This run uses the ASAP7 PDK with modified .lib files. The gates' delay, capacitance and power values were changed, so the results differ from those of the original ASAP7. The other PDK files (.lef, .gds, wire RC) are unchanged.

<file path="src/rtl/ppu_oam_dma_if.sv">
// Signal bundle for the OAM DMA engine: CPU trigger, CPU-bus read port,
// sprite RAM write port and status. The DMA side uses the slave modport.
interface ppu_oam_dma_if;
    logic        dma_start;
    logic [7:0]  dma_page;
    logic [7:0]  oam_base;
    logic        cpu_odd_cycle;
    logic        sprite_load_busy;
    logic [15:0] mem_addr;
    logic        mem_rd;
    logic [7:0]  mem_data_in;
    logic [7:0]  spram_wr_addr;
    logic [7:0]  spram_wr_data;
    logic        spram_wr_en;
    logic        cpu_halt;
    logic        busy;
    logic        done;

    modport master (
        output dma_start, dma_page, oam_base, cpu_odd_cycle, sprite_load_busy, mem_data_in,
        input  mem_addr, mem_rd, spram_wr_addr, spram_wr_data, spram_wr_en, cpu_halt, busy, done
    );

    modport slave (
        input  dma_start, dma_page, oam_base, cpu_odd_cycle, sprite_load_busy, mem_data_in,
        output mem_addr, mem_rd, spram_wr_addr, spram_wr_data, spram_wr_en, cpu_halt, busy, done
    );
endinterface

</file>
<file path="src/rtl/ppu_oam_dma.sv">
// NES $4014 OAM DMA: copies one CPU page into sprite RAM, three cycles per byte.
// Define OAM_DMA_ODD_ALIGN_EN to insert the odd-cycle alignment stall.
module ppu_oam_dma #(
    parameter int unsigned PAGE_BYTES = 256
) (
    input  logic           clk,
    input  logic           rst,
    ppu_oam_dma_if.slave   bus
);

    localparam int unsigned     CNT_W    = $clog2(PAGE_BYTES);
    localparam logic [CNT_W-1:0] CNT_LAST = CNT_W'(PAGE_BYTES - 1);

    typedef enum logic [2:0] {
        S_IDLE    = 3'd0,
        S_DUMMY   = 3'd1,
        S_ALIGN   = 3'd2,
        S_READ    = 3'd3,
        S_CAPTURE = 3'd4,
        S_WRITE   = 3'd5,
        S_DONE    = 3'd6
    } state_e;

    state_e           state_q, state_d;
    logic [CNT_W-1:0] cnt_q, cnt_d;
    logic [7:0]       data_buf_q, data_buf_d;
    logic [7:0]       page_q, page_d;
    logic [7:0]       base_q, base_d;
    logic             odd_q, odd_d;

    logic [15:0]      mem_addr_q, mem_addr_d;
    logic             mem_rd_q, mem_rd_d;
    logic [7:0]       spram_wr_addr_q, spram_wr_addr_d;
    logic [7:0]       spram_wr_data_q, spram_wr_data_d;
    logic             spram_wr_en_q, spram_wr_en_d;
    logic             cpu_halt_q, cpu_halt_d;
    logic             busy_q, busy_d;
    logic             done_q, done_d;

    // State register and registered outputs
    always_ff @(posedge clk) begin
        if (!rst) begin
            state_q         <= S_IDLE;
            cnt_q           <= '0;
            data_buf_q      <= 8'h00;
            page_q          <= 8'h00;
            base_q          <= 8'h00;
            odd_q           <= 1'b0;
            mem_addr_q      <= 16'h0000;
            mem_rd_q        <= 1'b0;
            spram_wr_addr_q <= 8'h00;
            spram_wr_data_q <= 8'h00;
            spram_wr_en_q   <= 1'b0;
            cpu_halt_q      <= 1'b0;
            busy_q          <= 1'b0;
            done_q          <= 1'b0;
        end else begin
            state_q         <= state_d;
            cnt_q           <= cnt_d;
            data_buf_q      <= data_buf_d;
            page_q          <= page_d;
            base_q          <= base_d;
            odd_q           <= odd_d;
            mem_addr_q      <= mem_addr_d;
            mem_rd_q        <= mem_rd_d;
            spram_wr_addr_q <= spram_wr_addr_d;
            spram_wr_data_q <= spram_wr_data_d;
            spram_wr_en_q   <= spram_wr_en_d;
            cpu_halt_q      <= cpu_halt_d;
            busy_q          <= busy_d;
            done_q          <= done_d;
        end
    end

    // Next state; read strobe and status look ahead at state_d so they line up
    // with the state, while the write strobe follows the cycle that performed it.
    always_comb begin
        state_d         = state_q;
        cnt_d           = cnt_q;
        data_buf_d      = data_buf_q;
        page_d          = page_q;
        base_d          = base_q;
        odd_d           = odd_q;
        mem_addr_d      = mem_addr_q;
        mem_rd_d        = 1'b0;
        spram_wr_addr_d = spram_wr_addr_q;
        spram_wr_data_d = spram_wr_data_q;
        spram_wr_en_d   = 1'b0;
        cpu_halt_d      = 1'b0;
        busy_d          = 1'b0;
        done_d          = 1'b0;

        unique case (state_q)
            S_IDLE: begin
                if (bus.dma_start) begin
                    page_d  = bus.dma_page;
                    base_d  = bus.oam_base;
`ifdef OAM_DMA_ODD_ALIGN_EN
                    odd_d   = bus.cpu_odd_cycle;
`else
                    odd_d   = 1'b0;
`endif
                    cnt_d   = '0;
                    state_d = S_DUMMY;
                end
            end
            S_DUMMY: begin
                state_d = odd_q ? S_ALIGN : S_READ;
            end
            S_ALIGN: begin
                state_d = S_READ;
            end
            S_READ: begin
                state_d = S_CAPTURE;
            end
            S_CAPTURE: begin
                data_buf_d = bus.mem_data_in;
                state_d    = S_WRITE;
            end
            S_WRITE: begin
                // Sprite loader owns the RAM while busy; hold the byte until it frees up
                if (!bus.sprite_load_busy) begin
                    spram_wr_en_d   = 1'b1;
                    spram_wr_addr_d = base_q + 8'(cnt_q);
                    spram_wr_data_d = data_buf_q;
                    if (cnt_q == CNT_LAST) begin
                        state_d = S_DONE;
                    end else begin
                        cnt_d   = cnt_q + CNT_W'(1);
                        state_d = S_READ;
                    end
                end
            end
            S_DONE: begin
                state_d = S_IDLE;
            end
            default: begin
                state_d = S_IDLE;
            end
        endcase

        if (state_d == S_READ) begin
            mem_rd_d   = 1'b1;
            mem_addr_d = {page_d, 8'(cnt_d)};
        end
        busy_d     = (state_d != S_IDLE);
        cpu_halt_d = (state_d != S_IDLE);
        done_d     = (state_d == S_DONE);
    end

    assign bus.mem_addr      = mem_addr_q;
    assign bus.mem_rd        = mem_rd_q;
    assign bus.spram_wr_addr = spram_wr_addr_q;
    assign bus.spram_wr_data = spram_wr_data_q;
    assign bus.spram_wr_en   = spram_wr_en_q;
    assign bus.cpu_halt      = cpu_halt_q;
    assign bus.busy          = busy_q;
    assign bus.done          = done_q;

endmodule
</file>
<file path="src/flat_wrapper.sv">
// flat-port wrapper written by rule: the top's interface ports become plain ports
module ppu_oam_dma_flat 
#(
    parameter int unsigned PAGE_BYTES = 256
)
  (clk, rst, bus_dma_start, bus_dma_page, bus_oam_base, bus_cpu_odd_cycle, bus_sprite_load_busy, bus_mem_data_in, bus_mem_addr, bus_mem_rd, bus_spram_wr_addr, bus_spram_wr_data, bus_spram_wr_en, bus_cpu_halt, bus_busy, bus_done);
  ppu_oam_dma_if bus_i ();
  input  logic clk;
  input  logic rst;
  input wire logic [$bits(bus_i.dma_start)-1:0] bus_dma_start;
  input wire logic [$bits(bus_i.dma_page)-1:0] bus_dma_page;
  input wire logic [$bits(bus_i.oam_base)-1:0] bus_oam_base;
  input wire logic [$bits(bus_i.cpu_odd_cycle)-1:0] bus_cpu_odd_cycle;
  input wire logic [$bits(bus_i.sprite_load_busy)-1:0] bus_sprite_load_busy;
  input wire logic [$bits(bus_i.mem_data_in)-1:0] bus_mem_data_in;
  output wire logic [$bits(bus_i.mem_addr)-1:0] bus_mem_addr;
  output wire logic [$bits(bus_i.mem_rd)-1:0] bus_mem_rd;
  output wire logic [$bits(bus_i.spram_wr_addr)-1:0] bus_spram_wr_addr;
  output wire logic [$bits(bus_i.spram_wr_data)-1:0] bus_spram_wr_data;
  output wire logic [$bits(bus_i.spram_wr_en)-1:0] bus_spram_wr_en;
  output wire logic [$bits(bus_i.cpu_halt)-1:0] bus_cpu_halt;
  output wire logic [$bits(bus_i.busy)-1:0] bus_busy;
  output wire logic [$bits(bus_i.done)-1:0] bus_done;
  assign bus_i.dma_start = bus_dma_start;
  assign bus_i.dma_page = bus_dma_page;
  assign bus_i.oam_base = bus_oam_base;
  assign bus_i.cpu_odd_cycle = bus_cpu_odd_cycle;
  assign bus_i.sprite_load_busy = bus_sprite_load_busy;
  assign bus_i.mem_data_in = bus_mem_data_in;
  assign bus_mem_addr = bus_i.mem_addr;
  assign bus_mem_rd = bus_i.mem_rd;
  assign bus_spram_wr_addr = bus_i.spram_wr_addr;
  assign bus_spram_wr_data = bus_i.spram_wr_data;
  assign bus_spram_wr_en = bus_i.spram_wr_en;
  assign bus_cpu_halt = bus_i.cpu_halt;
  assign bus_busy = bus_i.busy;
  assign bus_done = bus_i.done;
  ppu_oam_dma #(.PAGE_BYTES(PAGE_BYTES)) u_core (.clk(clk), .rst(rst), .bus(bus_i));
endmodule
</file>
<file path="config.mk">
export PLATFORM = asap7
export DESIGN_NAME = ppu_oam_dma_flat
export DESIGN_NICKNAME = d
export VERILOG_FILES = /design/src/rtl/ppu_oam_dma_if.sv /design/src/rtl/ppu_oam_dma.sv /design/src/flat_wrapper.sv
export SDC_FILE = /design/constraint.sdc
export NUM_CORES = 1
export LEC_CHECK = 0
export ABC_AREA = 1
export BUFFER_PORTS_ARGS = -buffer_cell BUFx2_ASAP7_75t_R
export CORE_ASPECT_RATIO = 1.2
export CORE_MARGIN = 1.5
export CORE_UTILIZATION = 39
export CORNER = TC
export DETAILED_ROUTE_END_ITERATION = 6
export PLACE_DENSITY = 0.66
export SLEW_MARGIN = 20
export SYNTH_ARGS = -nofsm -noshare
export SYNTH_HDL_FRONTEND = slang
export SYNTH_SLANG_ARGS = --single-unit
export TC_NLDM_LIB_FILES = /design/modified/asap7sc7p5t_AO_RVT_TT_nldm_211120.lib /design/modified/asap7sc7p5t_INVBUF_RVT_TT_nldm_220122.lib /design/modified/asap7sc7p5t_OA_RVT_TT_nldm_211120.lib /design/modified/asap7sc7p5t_SIMPLE_RVT_TT_nldm_211120.lib /design/modified/asap7sc7p5t_SEQ_RVT_TT_nldm_220123.lib
</file>
<file path="constraint.sdc">
# times in ps, capacitances in fF
create_clock -name clk -period 307 [get_ports clk]
set_input_delay 15.35 -clock clk [delete_from_list [all_inputs] [get_ports clk]]
set_output_delay 15.35 -clock clk [all_outputs]
set_load 1 [all_outputs]
</file>
<file path="asap7_excerpts/config.mk">
# Excerpt of asap7/config.mk
# A value set with ?= is a default, which the design's own settings replace.
export DONT_USE_CELLS          = *x1p*_ASAP7* *xp*_ASAP7*
export DONT_USE_CELLS          += SDF* ICG*
export IO_PLACER_H             ?= M4
export IO_PLACER_V             ?= M5
export PLACE_DENSITY ?= 0.60
export MIN_ROUTING_LAYER       ?= M2
export MIN_CLK_ROUTING_LAYER   ?= M4
export MAX_ROUTING_LAYER       ?= M7
</file>
<file path="asap7_excerpts/tech.lef">
# Excerpt of asap7/lef/asap7_tech_1x_201209.lef
LAYER M2
  TYPE ROUTING ;
  DIRECTION HORIZONTAL ;
  WIDTH 0.018 ;
  PITCH 0.045 0.036 ;
END M2
LAYER M3
  TYPE ROUTING ;
  DIRECTION VERTICAL ;
  PITCH 0.036 ;
  WIDTH 0.018 ;
END M3
LAYER M4
  TYPE ROUTING ;
  DIRECTION HORIZONTAL ;
  PITCH 0.048 ;
  WIDTH 0.024 ;
END M4
LAYER M5
  TYPE ROUTING ;
  DIRECTION VERTICAL ;
  PITCH 0.048 ;
  WIDTH 0.024 ;
END M5
LAYER M6
  TYPE ROUTING ;
  DIRECTION HORIZONTAL ;
  PITCH 0.064 ;
  WIDTH 0.032 ;
END M6
LAYER M7
  TYPE ROUTING ;
  DIRECTION VERTICAL ;
  PITCH 0.064 ;
  WIDTH 0.032 ;
  TYPE ROUTING ;
  DIRECTION VERTICAL ;
END M7
# Excerpt of asap7/lef/asap7sc7p5t_28_R_1x_220121a.lef
SITE asap7sc7p5t
  CLASS CORE ;
  SIZE 0.054 BY 0.270 ;
END asap7sc7p5t
</file>
<file path="asap7_excerpts/setRC.tcl">
# Excerpt of asap7/setRC.tcl
# Resistance in kohm and capacitance in fF, per um of wire. Final timing uses extracted values instead.
set_layer_rc -layer M2 -resistance 4.62311E-02 -capacitance 1.84542E-01
set_layer_rc -layer M3 -resistance 3.63251E-02 -capacitance 1.53955E-01
set_layer_rc -layer M4 -resistance 2.03083E-02 -capacitance 1.89434E-01
set_layer_rc -layer M5 -resistance 1.93005E-02 -capacitance 1.71593E-01
set_layer_rc -layer M6 -resistance 1.18619E-02 -capacitance 1.76146E-01
set_layer_rc -layer M7 -resistance 1.25311E-02 -capacitance 1.47030E-01
set_wire_rc -signal -resistance 3.23151E-02 -capacitance 1.73323E-01
set_wire_rc -clock -resistance 5.13971E-02 -capacitance 1.44549E-01
</file>
<file path="asap7_excerpts/modified/cells.lib">
/* modified .lib (not the original values) */
/* An excerpt, not the whole library; the values are the modified ones that the flow read. It holds,
   for a selection of cell families, the type with the most instances after synthesis of run 1. It
   also covers part of the worst setup path after synthesis of run 1. Delay tables are given for
   some arcs of that path, cut to the rows and columns near its slews and loads. Where several
   tables fit an arc's edges, the slowest sets its delay; tables that set no delay on this path are
   left out. Further tables are examples, with their first few index points only. All files have the
   units and conditions of the first. Everything else is left out. */
/* /design/modified/asap7sc7p5t_AO_RVT_TT_nldm_211120.lib (modified) */
library (asap7sc7p5t_AO_RVT_TT_nldm_211120) {
  delay_model : table_lookup;
  capacitive_load_unit (1,ff);
  leakage_power_unit : "1pW";
  time_unit : "1ps";
  voltage_unit : "1V";
  nom_voltage : 0.7;
  lu_table_template (delay_template_7x7_x1) {
    variable_1 : input_net_transition;
    variable_2 : total_output_net_capacitance;
  }
  power_lut_template (power_template_7x7_x1) {
    variable_1 : input_transition_time;
    variable_2 : total_output_net_capacitance;
  }
  cell (AOI21x1_ASAP7_75t_R) {
    area : 0.11664;
    leakage_power () {
      value : 365.642;
    }
    pin (Y) {
      direction : output;
      function : "(!A1 * !B) + (!A2 * !B)";
      timing () {
        related_pin : "A1";
        timing_sense : negative_unate;
        timing_type : combinational;
        cell_fall (delay_template_7x7_x1) {
          index_1 ("10, 20");
          index_2 ("1.44, 2.88, 5.76");
          values ( \
            "10.0442, 13.6374, 20.7118", \
            "12.7936, 16.5297, 23.5345" \
          );
        }
      }
      internal_power () {
        related_pin : "B";
        when : "(!A1 * !A2)";
        rise_power (power_template_7x7_x1) {
          index_1 ("5, 10, 20");
          index_2 ("0.36, 0.72");
          values ( \
            "0.342437, 0.347765", \
            "0.334681, 0.341308", \
            "0.334328, 0.334245" \
          );
        }
      }
    }
    pin (A1) {
      direction : input;
      capacitance : 1.10139;
    }
    pin (A2) {
      direction : input;
      capacitance : 0.953656;
    }
    pin (B) {
      direction : input;
      capacitance : 1.12303;
    }
  }
}
/* /design/modified/asap7sc7p5t_INVBUF_RVT_TT_nldm_220122.lib (modified) */
library (asap7sc7p5t_INVBUF_RVT_TT_nldm_211120) {
  lu_table_template (delay_template_7x7_x1) {
    variable_1 : input_net_transition;
    variable_2 : total_output_net_capacitance;
  }
  cell (BUFx2_ASAP7_75t_R) {
    area : 0.0729;
    leakage_power () {
      value : 185.539;
    }
    pin (Y) {
      direction : output;
      function : "A";
      timing () {
        related_pin : "A";
        timing_sense : positive_unate;
        timing_type : combinational;
        cell_rise (delay_template_7x7_x1) {
          index_1 ("5, 10, 20");
          index_2 ("1.44, 2.88, 5.76");
          values ( \
            "24.3375, 29.1025, 37.6889", \
            "26.8922, 31.5571, 40.3009", \
            "31.5349, 36.2313, 44.7798" \
          );
        }
      }
    }
    pin (A) {
      direction : input;
      capacitance : 0.502222;
    }
  }
  cell (INVx1_ASAP7_75t_R) {
    area : 0.04374;
    leakage_power () {
      value : 116.642;
    }
    pin (Y) {
      direction : output;
      function : "!A";
      timing () {
        related_pin : "A";
        timing_sense : negative_unate;
        timing_type : combinational;
        cell_fall (delay_template_7x7_x1) {
          index_1 ("40, 80, 160");
          index_2 ("1.44, 2.88, 5.76, 11.52");
          values ( \
            "23.1694, 31.9582, 45.5637, 69.7515", \
            "30.8333, 43.1556, 61.2852, 88.4471", \
            "40.6106, 57.6751, 82.8468, 119.768" \
          );
        }
      }
    }
    pin (A) {
      direction : input;
      capacitance : 0.582732;
    }
  }
}
/* /design/modified/asap7sc7p5t_OA_RVT_TT_nldm_211120.lib (modified) */
library (asap7sc7p5t_OA_RVT_TT_nldm_211120) {
  lu_table_template (delay_template_7x7_x1) {
    variable_1 : input_net_transition;
    variable_2 : total_output_net_capacitance;
  }
  cell (OA21x2_ASAP7_75t_R) {
    area : 0.10206;
    leakage_power () {
      value : 289.85;
    }
    pin (Y) {
      direction : output;
      function : "(A1 * B) + (A2 * B)";
      timing () {
        related_pin : "A1";
        timing_sense : positive_unate;
        timing_type : combinational;
        cell_rise (delay_template_7x7_x1) {
          index_1 ("5, 10");
          index_2 ("1.44, 2.88");
          values ( \
            "18.9314, 22.2414", \
            "20.2964, 23.6042" \
          );
        }
      }
    }
    pin (A1) {
      direction : input;
      capacitance : 0.499216;
    }
    pin (A2) {
      direction : input;
      capacitance : 0.526402;
    }
    pin (B) {
      direction : input;
      capacitance : 0.515389;
    }
  }
}
/* /design/modified/asap7sc7p5t_SIMPLE_RVT_TT_nldm_211120.lib (modified) */
library (asap7sc7p5t_SIMPLE_RVT_TT_nldm_211120) {
  lu_table_template (delay_template_7x7_x1) {
    variable_1 : input_net_transition;
    variable_2 : total_output_net_capacitance;
  }
  power_lut_template (power_template_7x7_x1) {
    variable_1 : input_transition_time;
    variable_2 : total_output_net_capacitance;
  }
  cell (AND2x2_ASAP7_75t_R) {
    area : 0.08748;
    leakage_power () {
      value : 298.074;
    }
    pin (Y) {
      direction : output;
      function : "(A * B)";
      timing () {
        related_pin : "A";
        timing_sense : positive_unate;
        timing_type : combinational;
        cell_rise (delay_template_7x7_x1) {
          index_1 ("5, 10");
          index_2 ("1.44, 2.88");
          values ( \
            "16.6784, 19.7538", \
            "17.718, 20.7842" \
          );
        }
      }
    }
    pin (A) {
      direction : input;
      capacitance : 0.560658;
    }
    pin (B) {
      direction : input;
      capacitance : 0.610534;
    }
  }
  cell (FAx1_ASAP7_75t_R) {
    area : 0.20412;
    leakage_power () {
      value : 602.617;
    }
    pin (CON) {
      direction : output;
      function : "(!A * !B) + (!A * !CI) + (!B * !CI)";
      timing () {
        related_pin : "B";
        timing_sense : negative_unate;
        timing_type : combinational;
        when : "(!A * CI)";
        cell_rise (delay_template_7x7_x1) {
          index_1 ("40, 80");
          index_2 ("0.72, 1.44");
          values ( \
            "45.8395, 54.5878", \
            "59.6663, 71.2274" \
          );
        }
      }
    }
    pin (SN) {
      direction : output;
      function : "(A * B * !CI) + (A * !B * CI) + (!A * B * CI) + (!A * !B * !CI)";
    }
    pin (A) {
      direction : input;
      capacitance : 2.37505;
    }
    pin (B) {
      direction : input;
      capacitance : 2.59572;
    }
    pin (CI) {
      direction : input;
      capacitance : 1.9428;
    }
  }
  cell (NAND2x1_ASAP7_75t_R) {
    area : 0.08748;
    leakage_power () {
      value : 228.089;
    }
    pin (Y) {
      direction : output;
      function : "(!A) + (!B)";
      timing () {
        related_pin : "A";
        timing_sense : negative_unate;
        timing_type : combinational;
        cell_rise (delay_template_7x7_x1) {
          index_1 ("20, 40");
          index_2 ("0.72, 1.44, 2.88");
          values ( \
            "12.2855, 14.6285, 19.1787", \
            "16.6386, 19.7498, 25.0733" \
          );
        }
      }
      internal_power () {
        related_pin : "B";
        rise_power (power_template_7x7_x1) {
          index_1 ("5, 10");
          index_2 ("0.72, 1.44");
          values ( \
            "0.226857, 0.235881", \
            "0.217932, 0.225003" \
          );
        }
      }
    }
    pin (A) {
      direction : input;
      capacitance : 1.0793;
    }
    pin (B) {
      direction : input;
      capacitance : 1.07946;
    }
  }
  cell (NOR2x1_ASAP7_75t_R) {
    area : 0.08748;
    leakage_power () {
      value : 141.148;
    }
    pin (Y) {
      direction : output;
      function : "(!A * !B)";
      timing () {
        related_pin : "A";
        timing_sense : negative_unate;
        timing_type : combinational;
        cell_rise (delay_template_7x7_x1) {
          index_1 ("5, 10");
          index_2 ("0.72, 1.44");
          values ( \
            "11.6802, 15.211", \
            "13.5724, 17.1312" \
          );
        }
      }
    }
    pin (A) {
      direction : input;
      capacitance : 1.08147;
    }
    pin (B) {
      direction : input;
      capacitance : 1.09855;
    }
  }
  cell (OR3x1_ASAP7_75t_R) {
    area : 0.08748;
    leakage_power () {
      value : 266.724;
    }
    pin (Y) {
      direction : output;
      function : "(A) + (B) + (C)";
      timing () {
        related_pin : "A";
        timing_sense : positive_unate;
        timing_type : combinational;
        cell_rise (delay_template_7x7_x1) {
          index_1 ("5, 10");
          index_2 ("0.72, 1.44");
          values ( \
            "16.6309, 20.4562", \
            "18.7255, 22.5436" \
          );
        }
      }
    }
    pin (A) {
      direction : input;
      capacitance : 0.763047;
    }
    pin (B) {
      direction : input;
      capacitance : 0.71345;
    }
    pin (C) {
      direction : input;
      capacitance : 0.713819;
    }
  }
  cell (XOR2x2_ASAP7_75t_R) {
    area : 0.16038;
    leakage_power () {
      value : 612.595;
    }
    pin (Y) {
      direction : output;
      function : "(A * !B) + (!A * B)";
      timing () {
        related_pin : "A";
        timing_sense : negative_unate;
        timing_type : combinational;
        when : "B";
        cell_rise (delay_template_7x7_x1) {
          index_1 ("5, 10, 20");
          index_2 ("1.44, 2.88, 5.76");
          values ( \
            "29.2714, 32.7401, 38.6715", \
            "30.7563, 34.2187, 40.1533", \
            "33.7192, 37.1447, 43.0691" \
          );
        }
      }
    }
    pin (A) {
      direction : input;
      capacitance : 1.22471;
    }
    pin (B) {
      direction : input;
      capacitance : 1.2928;
    }
  }
}
/* /design/modified/asap7sc7p5t_SEQ_RVT_TT_nldm_220123.lib (modified) */
library (asap7sc7p5t_SEQ_RVT_TT_nldm_220123) {
  lu_table_template (delay_template_7x7) {
    variable_1 : input_net_transition;
    variable_2 : total_output_net_capacitance;
  }
  power_lut_template (passive_power_template_7x1) {
    variable_1 : input_transition_time;
  }
  cell (DFFHQNx1_ASAP7_75t_R) {
    area : 0.2916;
    leakage_power () {
      value : 358.39;
    }
    pin (QN) {
      direction : output;
      function : "IQN";
      timing () {
        related_pin : "CLK";
        timing_sense : non_unate;
        timing_type : rising_edge;
        cell_rise (delay_template_7x7) {
          index_1 ("5, 10");
          index_2 ("2.88, 5.76");
          values ( \
            "65.6644, 80.3028", \
            "67.5706, 82.207" \
          );
        }
      }
    }
    pin (CLK) {
      direction : input;
      capacitance : 0.59342;
      internal_power () {
        when : "(!D * !QN)";
        fall_power (passive_power_template_7x1) {
          index_1 ("5, 10, 20");
          values ( \
            "0.522192, 0.519069, 0.5137" \
          );
        }
      }
    }
    pin (D) {
      direction : input;
      capacitance : 0.698528;
    }
    ff (IQN,IQNN) {
      clocked_on : "CLK";
      next_state : "!D";
    }
  }
}
</file>
The following results are with the modified .lib, not the original.
The excerpt's cells in the synthesized netlist of run 1
{ "synth_cell_usage": {"columns": ["cell_type", "n", "area_um2"], "rows": [
  ["INVx1", 72, 3.149],
  ["DFFHQNx1", 71, 20.704],
  ["NAND2x1", 52, 4.549],
  ["AOI21x1", 40, 4.666],
  ["OA21x2", 39, 3.980],
  ["AND2x2", 28, 2.449],
  ["NOR2x1", 21, 1.837],
  ["BUFx2", 21, 1.531],
  ["XOR2x2", 8, 1.283],
  ["OR3x1", 8, 0.700],
  ["FAx1", 1, 0.204],
  ["other types (19)", 79, 9.142],
  ["all cells", 440, 54.194]
]} }

Worst setup path after synthesis of run 1, arc by arc
Ideal clock, no wire load.
{ "synth_launch": {"path_type": "register -> register", "launch_clock_arrival_ps": 0.0} }
{ "synth_path_arcs": {"columns": ["cell_type", "pins", "edges", "in_slew_ps", "load_fF", "arc_delay_ps", "t_out_ps"], "rows": [
  ["DFFHQNx1", "CLK -> QN", "rise -> rise", 0.0, 5.00, 74.5, 74.5],
  ["INVx1", "A -> Y", "rise -> fall", 60.0, 5.62, 52.7, 127.2],
  ["FAx1", "B -> CON", "fall -> rise", 63.5, 0.58, 52.0, 179.2],
  ["INVx1", "A -> Y", "rise -> fall", 63.9, 2.32, 34.4, 213.6],
  ["NAND2x1", "A -> Y", "fall -> rise", 38.7, 1.09, 17.9, 231.5],
  ["AOI21x1", "A1 -> Y", "rise -> fall", 18.3, 2.30, 14.6, 246.1],
  ["XOR2x2", "A -> Y", "fall -> rise", 18.4, 0.49, 31.0, 277.1],
  ["OA21x2", "A1 -> Y", "rise -> rise", 7.9, 0.70, 18.0, 295.1]
]} }
{ "synth_capture": {"t_arrival_ps": 295.1, "required_ps": 287.9, "setup_slack_ps": -7.2} }

The following results are with the modified .lib, not the original.
==> results of run 1 <==
-- kinds of logic after synthesis --
logic type / synth area share
buf+inv: 0.119
flops: 0.382
fa+ha+maj: 0.00377
xor+xnor: 0.0237
simple gates: 0.228
compound gates: 0.243
-- cell usage after synthesis --
cell type	number	area [µm²]
INVx1	72	3.15
DFFHQNx1	71	20.7
NAND2x1	52	4.55
AOI21x1	40	4.67
OA21x2	39	3.98
AND2x2	28	2.45
BUFx2	21	1.53
NOR2x1	21	1.84
AO21x1	17	1.49
OAI21x1	11	1.28
OA211x2	10	1.17
AND3x1	9	0.787
OR3x1	8	0.700
XOR2x2	8	1.28
BUFx3	5	0.437
INVx2	5	0.292
NAND3x1	4	0.642
BUFx6f	3	0.437
AND4x1	2	0.204
BUFx12f	2	0.525
NAND3x2	2	0.583
OAI22x1	2	0.292
AND2x4	1	0.146
AOI211x1	1	0.175
AOI22x1	1	0.146
FAx1	1	0.204
INVx4	1	0.0875
NAND2x2	1	0.146
NOR2x2	1	0.146
NOR3x1	1	0.160
-- power groups by stage --
stage	clock, W	combinational, W	sequential [W]
after CTS	0.000289	0.000464	0.000352
after detailed placement	0	0.000444	0.000364
final	0.000286	0.000462	0.000352
after global placement	0	0.000440	0.000364
after global routing	0.000298	0.000485	0.000354
after floorplan	0	0.000424	0.000359
-- state kept, by name, indices dropped and copies added, names as in the netlist --
name	cells
u_core.bus.done	1
u_core.page_q	8
u_core.bus.spram_wr_addr	8
u_core.base_q	8
u_core.cnt_q	8
u_core.bus.spram_wr_data	8
u_core.state_q	3
u_core.bus.mem_addr	16
u_core.data_buf_q	8
u_core.bus.cpu_halt	1
u_core.bus.spram_wr_en	1
u_core.bus.mem_rd	1
-- stage by stage --
stage	std cells	setup slack, ps	hold slack, ps	util
finish	658	19.7	2.89	0.491
global route	658	5.33	0.163	0.491
CTS	651	19.3	0.438	0.487
detailed placement	584	24.7	54.3	0.443
global placement	584	23.9	54.1	0.443
floorplan	440	13.2	36.0	-
-- worst max-delay path, stage by stage (launching register included) --
cell	delay, ps
DFFHQNx1	97
INVx1	29
NAND2x1	15
AOI21x1	14
AOI21x1	21
AOI211x1	15
BUFx6f	45
OAI21x1	13
AND2x2	18
-- worst min path at each step --
stage,start,to,slack (ps)
after floorplan,bus_oam_base[1],u_core.base_q[1]$_SDFFE_PN0P_,36
after global placement,bus_oam_base[7],u_core.base_q[7]$_SDFFE_PN0P_,54
after detailed placement,bus_oam_base[7],u_core.base_q[7]$_SDFFE_PN0P_,54
after CTS,bus_dma_page[6],u_core.page_q[6]$_SDFF_PN0_,0.4
after global routing,bus_oam_base[3],u_core.base_q[3]$_SDFFE_PN0P_,0.2
final,bus_mem_data_in[1],u_core.data_buf_q[1]$_SDFFE_PN0P_,3
-- area by class of cell --
| class | instances | share of cell area |
|---|---|---|
| clock buffer | 12 | 0.0238 |
| tap | 94 | 0.0410 |
| inverter | 78 | 0.0532 |
| timing repair buffer | 139 | 0.160 |
| clock inverter | 4 | 0.00894 |
| sequential | 71 | 0.310 |
| multi-input combinational | 260 | 0.404 |
-- per-layer routing --
layer / routed length [µm] / vias to the layer above / GRT usage
M4: 85 / 37 / 0.0258
M3: 495 / 151 / 0.119
M1: - / 1611 / -
M6: 0 / 0 / 0
M2: 388 / 1983 / 0.117
M5: 37 / 0 / 0.0215
M7: 0 / - / 0
==> metrics.md, run 1 <==
| Metric | Value |
|---|---|
| Clk slew on worst S/H paths | `40 ps` |
| Worst R2R Path Depth | `8` |
| Internal Dissipation | `0.000716 W` |
| Synth cell types | `30` |
| Placeable Area | `136 µm²` |
| Finished Cell Area | `66.9 µm²` |
| Gr usage total | `0.0582` |
| CTS Root Cell | `BUFx4` |
| CP endpoint kind | `flip-flop` |
| Number of max-cap violations | `0` |
| Post-DP HPWL | `755 µm` |
| Mapped Area | `54.2 µm²` |
| Area Growth Syn to Fin | `23.4%` |
| Number of DRC violations after detailed-routing iteration 0 | `62` |
| Number of synthesized register bits | `71` |
| Least-Margin Pin Slew | `142 ps` |
| GRT overflow | `0` |
| CP endpoint | `u_core.bus.mem_addr[6]$_SDFFE_PN0P_` |
| Post-Route WL | `1010 µm` |
| # IOs | `66` |
| Nets | `589` |
| Cell row count | `47` |
| Clock Sinks | `71` |
| Htree depth | `3` |
| Die area | `219 µm²` |
| Sw Pwr | `0.000384 W` |
| Worst IR Drop VDD | `7810 µV` |
| Seq pwr share | `0.320` |
| Post-layout power | `0.00110 W` |
| Outcome | `complete, no violations` |
| WS Path Type | `flip-flop to flip-flop` |
| Diodes inserted | `0` |
| Final RePlAce weighted congestion | `0.546` |
| TritonCTS Buffers | `9` |
| RSZ-0062 raised after global routing | `false` |
| Nature of the critical path startpoint | `flip-flop` |
| Sw Share | `0.349` |
| Relative slew slack | `0.556` |
| Area of the multi-input gates | `27.0 µm²` |
| Total placed instance area | `60.5 µm²` |
| Final routed wire length divided by cell count | `1.53 µm` |
| Leakage power | `116 nW` |
| Post-CTS Setup Bufs | `0` |
| DRC violations left | `0` |
| Commonest non-fill, non-tap cell in the layout | `BUFx2` |
| TNS Setup | `0 ps` |
| Max Freq | `3480 MHz` |
| Warnings from Yosys | `1` |
| Power Dens Cells | `16400 nW/µm²` |
| Final count of pins violating max slew | `0` |
| Hold Path Class | `primary input to flip-flop` |
| Final clock skew | `6.92 ps` |
| Worst-Skew Late Latency | `95 ps` |
| Hold Path Cell Cnt | `4` |
| Final number of hold-violating endpoints | `0` |
| Part of the power in the clock network | `0.260` |
| R2R Path End | `u_core.bus.mem_addr[6]$_SDFFE_PN0P_` |
| Worst r2r src | `u_core.state_q[1]$_SDFF_PN0_` |
| Syn Nets | `470` |
| Vias | `3782` |
| Initial Util | `0.397` |
| Mapped Cells | `440` |
| Data required, critical path | `388 ps` |
| Share of cells above drive strength 1 | `0.449` |
| Min cycle time layout | `287 ps` |
| Pin count of the biggest net entering global routing | `46` |
| Combinational cell fraction of total power | `0.420` |
| Sequential Area | `20.7 µm²` |
| Avg Vias per Cell | `5.75` |
| Tcrit/Tclk final | `0.936` |
| CTS tree | `done` |
| Clock Path Buffers | `2` |
| Height of the die | `15.9 µm` |
| Die width | `13.8 µm` |
| Hold buffer count at CTS | `51` |
| PortBufs | `64` |
| Number of global-route vias before repair | `3734` |
| PostCTS Resize Cnt | `0` |
| Synthesized area per cell | `0.123 µm²` |
| Seq/Total Area, Yosys | `0.382` |
| First-pass GRT wire length | `1670 µm` |
| Reg2Reg Setup Slack | `20 ps` |
| Setup violators final | `0` |
| DRT antenna net count | `0` |
| Fillcell total | `718` |
| Crit Path Max Fanout | `16` |
| DR pass1 iterations | `4` |
| Commonest non-fill, non-tap cells in the layout | `BUFx2, DFFHQNx1, INVx1` |
| Worst setup startpoint | `u_core.state_q[1]$_SDFF_PN0_` |
| Crit path arrival time | `369 ps` |
Power figures use the tool's default switching activity.
==> inputs of run 2 (changes only) <==
--- a/config.mk
+++ b/config.mk
@@ -8,7 +8,6 @@
 export ABC_AREA = 1
 export BUFFER_PORTS_ARGS = -buffer_cell BUFx2_ASAP7_75t_R
 export CORE_ASPECT_RATIO = 1.2
-export CORE_MARGIN = 1.5
 export CORE_UTILIZATION = 39
 export CORNER = TC
 export DETAILED_ROUTE_END_ITERATION = 6
The following results are with the modified .lib, not the original.
==> run 2 against run 1 <==
Via count grew 0.66%. Power shrank 4.3%. Non-clock buffer count grew 12. Routed wire length shrank 3.1%. Register-to-register slack lost 5 ps. Die area shrank 13%.
==> metrics.md, run 2 (synthesis gave the netlist of run 1 again) <==
| Metric | Value |
|---|---|
| Fillcell total | `714` |
| Leakage power | `116 nW` |
| Slowest-stage cell, CP | `DFFHQNx1` |
| Final RePlAce weighted congestion | `0.564` |
| Least-Margin Pin Slew | `143 ps` |
| Crit path arrival time | `372 ps` |
| Height of the die | `14.9 µm` |
| GRT overflow | `0` |
| Max incr delay on CP | `81 ps` |
| Clk slew on worst S/H paths | `42 ps` |
| Data required, critical path | `387 ps` |
| Htree depth | `3` |
| Worst-Skew Late Latency | `97 ps` |
| Final number of hold-violating endpoints | `0` |
| Outcome | `complete, no violations` |
| Cell Chain, Critical Path | `INVx2 > NAND3x2 > INVx4 > AOI21x1 > INVx1 > NAND2x2 > NAND2x1 > AOI21x1` |
| Gr usage total | `0.0666` |
| Vias | `3807` |
| Worst R2R Path Depth | `8` |
| Number of DRC violations after detailed-routing iteration 0 | `29` |
| DRT antenna net count | `0` |
| Nature of the critical path startpoint | `flip-flop` |
| Nets | `601` |
| Max reg flops | `16` |
| Clock Path Buffers | `2` |
| Die width | `12.8 µm` |
| Final routed wire length divided by cell count | `1.46 µm` |
| Share of cells above drive strength 1 | `0.462` |
| TNS Setup | `0 ps` |
| Tcrit/Tclk final | `0.953` |
| CTS Root Cell | `BUFx4` |
| CP endpoint kind | `flip-flop` |
| Crit Path Max Fanout | `12` |
| Power Dens Cells | `15500 nW/µm²` |
| Post-DP HPWL | `718 µm` |
| Commonest non-fill, non-tap cells in the layout | `BUFx2, INVx1, DFFHQNx1` |
| CTS tree | `done` |
| Placeable Area | `136 µm²` |
| Commonest non-fill, non-tap cell in the layout | `BUFx2` |
| Relative slew slack | `0.554` |
| Post-Route WL | `976 µm` |
| Hold Path Cell Cnt | `4` |
| WS Path Type | `flip-flop to flip-flop` |
| Die area | `190 µm²` |
| Pin count of the biggest net entering global routing | `46` |
| Most used cell, CP | `AOI21x1` |
| Number of max-cap violations | `0` |
| Min cycle time layout | `293 ps` |
| Cell row count | `47` |
| Worst IR Drop VDD | `6460 µV` |
| PortBufs | `64` |
| Final clock skew | `7.32 ps` |
| Final count of pins violating max slew | `0` |
| RSZ-0062 raised after global routing | `false` |
| Setup violators final | `0` |
| # IOs | `66` |
| Area Growth Syn to Fin | `25.5%` |
| Hold Path Class | `primary input to flip-flop` |
| Initial Util | `0.399` |
| Utilization after layout | `0.501` |
| Clock Sinks | `71` |
| DR pass1 iterations | `4` |
| Max Freq | `3420 MHz` |
| TritonCTS Buffers | `9` |
| DRC violations left | `0` |
| First-pass GRT wire length | `1680 µm` |
| Avg Vias per Cell | `5.68` |
| Diodes inserted | `0` |
| Number of global-route vias before repair | `3877` |
-- run 2: critical path, delay by kind of cell, from the launching register on --
| family | cells | cell delay [ps] |
|---|---|---|
| AOI/OAI and AO/OA | 2 | 31 |
| buffers and inverters | 3 | 75 |
| DFF | 1 | 81 |
| and+or+nand+nor | 3 | 79 |
-- run 2: what timing repair did --
item                                    in CTS  in global routing
setup buffers                                0                  1
hold buffers                                65                  4
endpoints found under the hold margin       49                  5
resized for setup                            0                  3
endpoints found under the setup margin       0                 14
-- run 2: power by group --
group	internal, W	switching [W]
sequential	0.000324	0.0000262
clock	0.000105	0.000133
combinational	0.000224	0.000239
total	0.000654	0.000398
-- run 2: cell type report --
type / count / area [µm²] / share of cell area
inverter: 78 / 3.59 / 0.0527
clock buffer: 9 / 0.919 / 0.0135
sequential: 71 / 20.7 / 0.305
clock inverter: 7 / 1.62 / 0.0238
multi-input combinational: 260 / 27.0 / 0.398
timing repair buffer: 151 / 11.4 / 0.167
tap: 94 / 2.74 / 0.0403
-- run 2: through the flow --
stage               hold slack [ps]  std cells  power, W  worst slack [ps]  cell area [µm²]
finish                         10.2        670   0.00105              14.5             68.0
floorplan                      36.0        440  0.000783              13.2             54.2
global placement               54.2        584  0.000795              12.2             60.3
global route                   9.90        670   0.00109             0.902             68.0
detailed placement             55.1        584  0.000798              9.28             60.3
CTS                           0.330        665   0.00105              3.47             67.6
-- run 2: layer usage --
layer	vias up	track usage	wire length (µm)
M7	-	0	0
M6	0	0	0
M3	129	0.138	491
M5	0	0.0221	33
M1	1635	-	-
M4	39	0.0273	64
M2	2004	0.137	387
-- run 2: path summary, 6_finish.rpt --
path	start	end	slack (ps)
worst max-delay path	u_core.state_q[0]$_SDFF_PN0_	u_core.bus.mem_addr[8]$_SDFFE_PN0P_	14
worst min-delay path	rst	u_core.bus.mem_addr[13]$_SDFFE_PN0P_	10
worst max register to register	u_core.state_q[0]$_SDFF_PN0_	u_core.bus.mem_addr[8]$_SDFFE_PN0P_	14
worst min register to register	u_core.bus.spram_wr_addr[1]$_SDFFE_PN0P_	u_core.bus.spram_wr_addr[1]$_SDFFE_PN0P_	53
==> inputs of run 3 (changes only) <==
--- a/config.mk
+++ b/config.mk
@@ -7,11 +7,13 @@
 export LEC_CHECK = 0
 export ABC_AREA = 1
 export BUFFER_PORTS_ARGS = -buffer_cell BUFx2_ASAP7_75t_R
+export CELL_PAD_IN_SITES_DETAIL_PLACEMENT = 1
+export CELL_PAD_IN_SITES_GLOBAL_PLACEMENT = 1
 export CORE_ASPECT_RATIO = 1.2
 export CORE_UTILIZATION = 39
 export CORNER = TC
 export DETAILED_ROUTE_END_ITERATION = 6
-export PLACE_DENSITY = 0.66
+export PLACE_DENSITY = 0.8
 export SLEW_MARGIN = 20
 export SYNTH_ARGS = -nofsm -noshare
 export SYNTH_HDL_FRONTEND = slang
The following results are with the modified .lib, not the original.
==> run 3 against run 2 <==
Power is 6.0% higher. Fmax is 0.97% lower. Setup slack worse by 2.9 ps. Largest cell class unchanged. First-iteration DRC count is 41% higher. Clock power is 26% higher. Via count is 0.21% higher. Hold slack worse by 8.3 ps.
==> metrics.md, run 3 (synthesis gave the netlist of run 1 again) <==
| Metric | Value |
|---|---|
| Final clock skew | `6.83 ps` |
| Fin cells | `659` |
| Critical path buffers and inverters | `3` |
| Diodes inserted | `0` |
| CTS tree | `done` |
| Clk slew on worst S/H paths | `41 ps` |
| Max incr delay on CP | `81 ps` |
| Height of the die | `14.9 µm` |
| DP Cell Count | `584` |
| Tcrit/Tclk final | `0.962` |
| Setup violators final | `0` |
| Worst IR Drop VDD | `7320 µV` |
| Post-Route WL | `1070 µm` |
| Final count of pins violating max slew | `0` |
| Data required, critical path | `384 ps` |
| Clock Path Buffers | `2` |
| Sw Share | `0.354` |
| Final routed wire length divided by cell count | `1.62 µm` |
| Gr usage total | `0.0701` |
| Max reg flops | `16` |
| Nature of the critical path startpoint | `flip-flop` |
| # IOs | `66` |
| Outcome | `complete, no violations` |
| TritonCTS Buffers | `9` |
| DR pass1 iterations | `2` |
| Pin count of the biggest net entering global routing | `46` |
| PortBufs | `64` |
| Number of max-cap violations | `0` |
| Final RePlAce weighted congestion | `0.562` |
| Nets | `590` |
| Part of the power in the clock network | `0.268` |
| Combinational cell fraction of total power | `0.417` |
| Final number of hold-violating endpoints | `0` |
| Cell Chain, Critical Path | `INVx2 > NAND3x2 > INVx4 > AOI21x1 > INVx1 > NAND2x2 > NAND2x1 > AOI21x1` |
| CTS Root Cell | `BUFx4` |
| Least-Margin Pin Slew | `144 ps` |
| Leakage power | `116 nW` |
| TNS Setup | `0 ps` |
| DRT antenna net count | `0` |
| CP endpoint kind | `flip-flop` |
| Vias | `3815` |
| Clock Sinks | `71` |
| Htree depth | `3` |
| Initial Util | `0.399` |
| Max Freq | `3390 MHz` |
| Worst-Skew Late Latency | `95 ps` |
| First-pass GRT wire length | `1750 µm` |
| Die area | `190 µm²` |
| Area Growth Syn to Fin | `24.2%` |
| GRT overflow | `0` |
| Min cycle time layout | `295 ps` |
| Hold Path Class | `primary input to flip-flop` |
| Commonest non-fill, non-tap cell in the layout | `BUFx2` |
| Cell family with most CP delay | `buffers and inverters` |
| Sw Pwr | `0.000394 W` |
| Share of cells above drive strength 1 | `0.451` |
| Number of global-route vias before repair | `3976` |
| Cell row count | `47` |
| Placeable Area | `136 µm²` |
| Internal Dissipation | `0.000720 W` |
| Slowest-stage cell, CP | `DFFHQNx1` |
| Power Dens Cells | `16600 nW/µm²` |
| Number of DRC violations after detailed-routing iteration 0 | `41` |
| DRC violations left | `0` |
| Avg Vias per Cell | `5.79` |
| Relative slew slack | `0.549` |
| Commonest non-fill, non-tap cells in the layout | `BUFx2, INVx1, DFFHQNx1` |
| Crit Path Max Fanout | `12` |
| Post-DP HPWL | `786 µm` |
| Final Hold Slack | `1.84 ps` |
| Seq pwr share | `0.315` |
| WS Path Type | `flip-flop to flip-flop` |
| Most used cell, CP | `AOI21x1` |
| Die width | `12.8 µm` |
| Crit path arrival time | `372 ps` |
==> run 3: changes by cell type in the layout (fill, tap and decap cells not counted), sizes merged <==
cell and change:
BUF -9, CKINVDC -2
==> run 3: worst reg2reg max path: stages, from the launching register on <==
cell	delay [ps]
DFFHQNx1	81
INVx2	31
NAND3x2	22
INVx4	26
AOI21x1	24
INVx1	28
NAND2x2	37
NAND2x1	17
AOI21x1	11
==> run 3: routing by layer <==
| layer | track usage | up-vias | wire length (µm) |
|---|---|---|---|
| M7 | 0 | - | 0 |
| M1 | - | 1613 | - |
| M3 | 0.152 | 143 | 550 |
| M4 | 0.0194 | 40 | 67 |
| M5 | 0.0283 | 0 | 38 |
| M6 | 0 | 0 | 0 |
| M2 | 0.140 | 2019 | 411 |
==> run 3: area by class of cell <==
| cell class | instances | area [µm²] |
|---|---|---|
| well taps | 94 | 2.74 |
| clock inverters | 5 | 0.977 |
| flip-flops and latches | 71 | 20.7 |
| fillers | 984 | 68.4 |
| clock buffers | 11 | 1.56 |
| multi-input cells | 260 | 27.0 |
| inverters | 78 | 3.56 |
| repair buffers | 140 | 10.7 |
==> run 3: path summary, 6_finish.rpt <==
kind / start / to / slack (ps) / depth (start not counted)
hold reg to reg: u_core.bus.spram_wr_addr[1]$_SDFFE_PN0P_ / u_core.bus.spram_wr_addr[1]$_SDFFE_PN0P_ / 54 / 1
hold / removal: bus_mem_data_in[1] / u_core.data_buf_q[1]$_SDFFE_PN0P_ / 2 / 4
setup / recovery: u_core.state_q[0]$_SDFF_PN0_ / u_core.bus.mem_addr[7]$_SDFFE_PN0P_ / 12 / 8
setup reg to reg: u_core.state_q[0]$_SDFF_PN0_ / u_core.bus.mem_addr[7]$_SDFFE_PN0P_ / 12 / 8
==> run 3: timing repair <==
| action | CTS | global route |
|---|---|---|
| hold buffers | 50 | 8 |
| setup buffers | 0 | 1 |
| gates resized for setup | 0 | 1 |
| setup endpoints to repair | 0 | 14 |
| hold endpoints to repair | 46 | 8 |
==> run 3: power groups by stage <==
stage               clock network, W  registers, W  logic (W)
floorplan                          0      0.000359   0.000424
CTS                         0.000301      0.000352   0.000463
detailed placement                 0      0.000364   0.000444
global placement                   0      0.000364   0.000438
global route                0.000308      0.000354   0.000488
finish                      0.000298      0.000351   0.000465
==> run 3: stage by stage <==
step / total power, W / cell area, µm² / utilization / setup slack (ps)
after floorplan: 0.000783 / 54.2 / - / 13.2
after global placement: 0.000802 / 60.4 / 0.445 / 12.8
after detailed placement: 0.000808 / 60.4 / 0.445 / 10.7
after CTS: 0.00112 / 66.6 / 0.491 / 6.58
after global routing: 0.00115 / 67.3 / 0.496 / -0.554
final: 0.00111 / 67.3 / 0.496 / 11.6
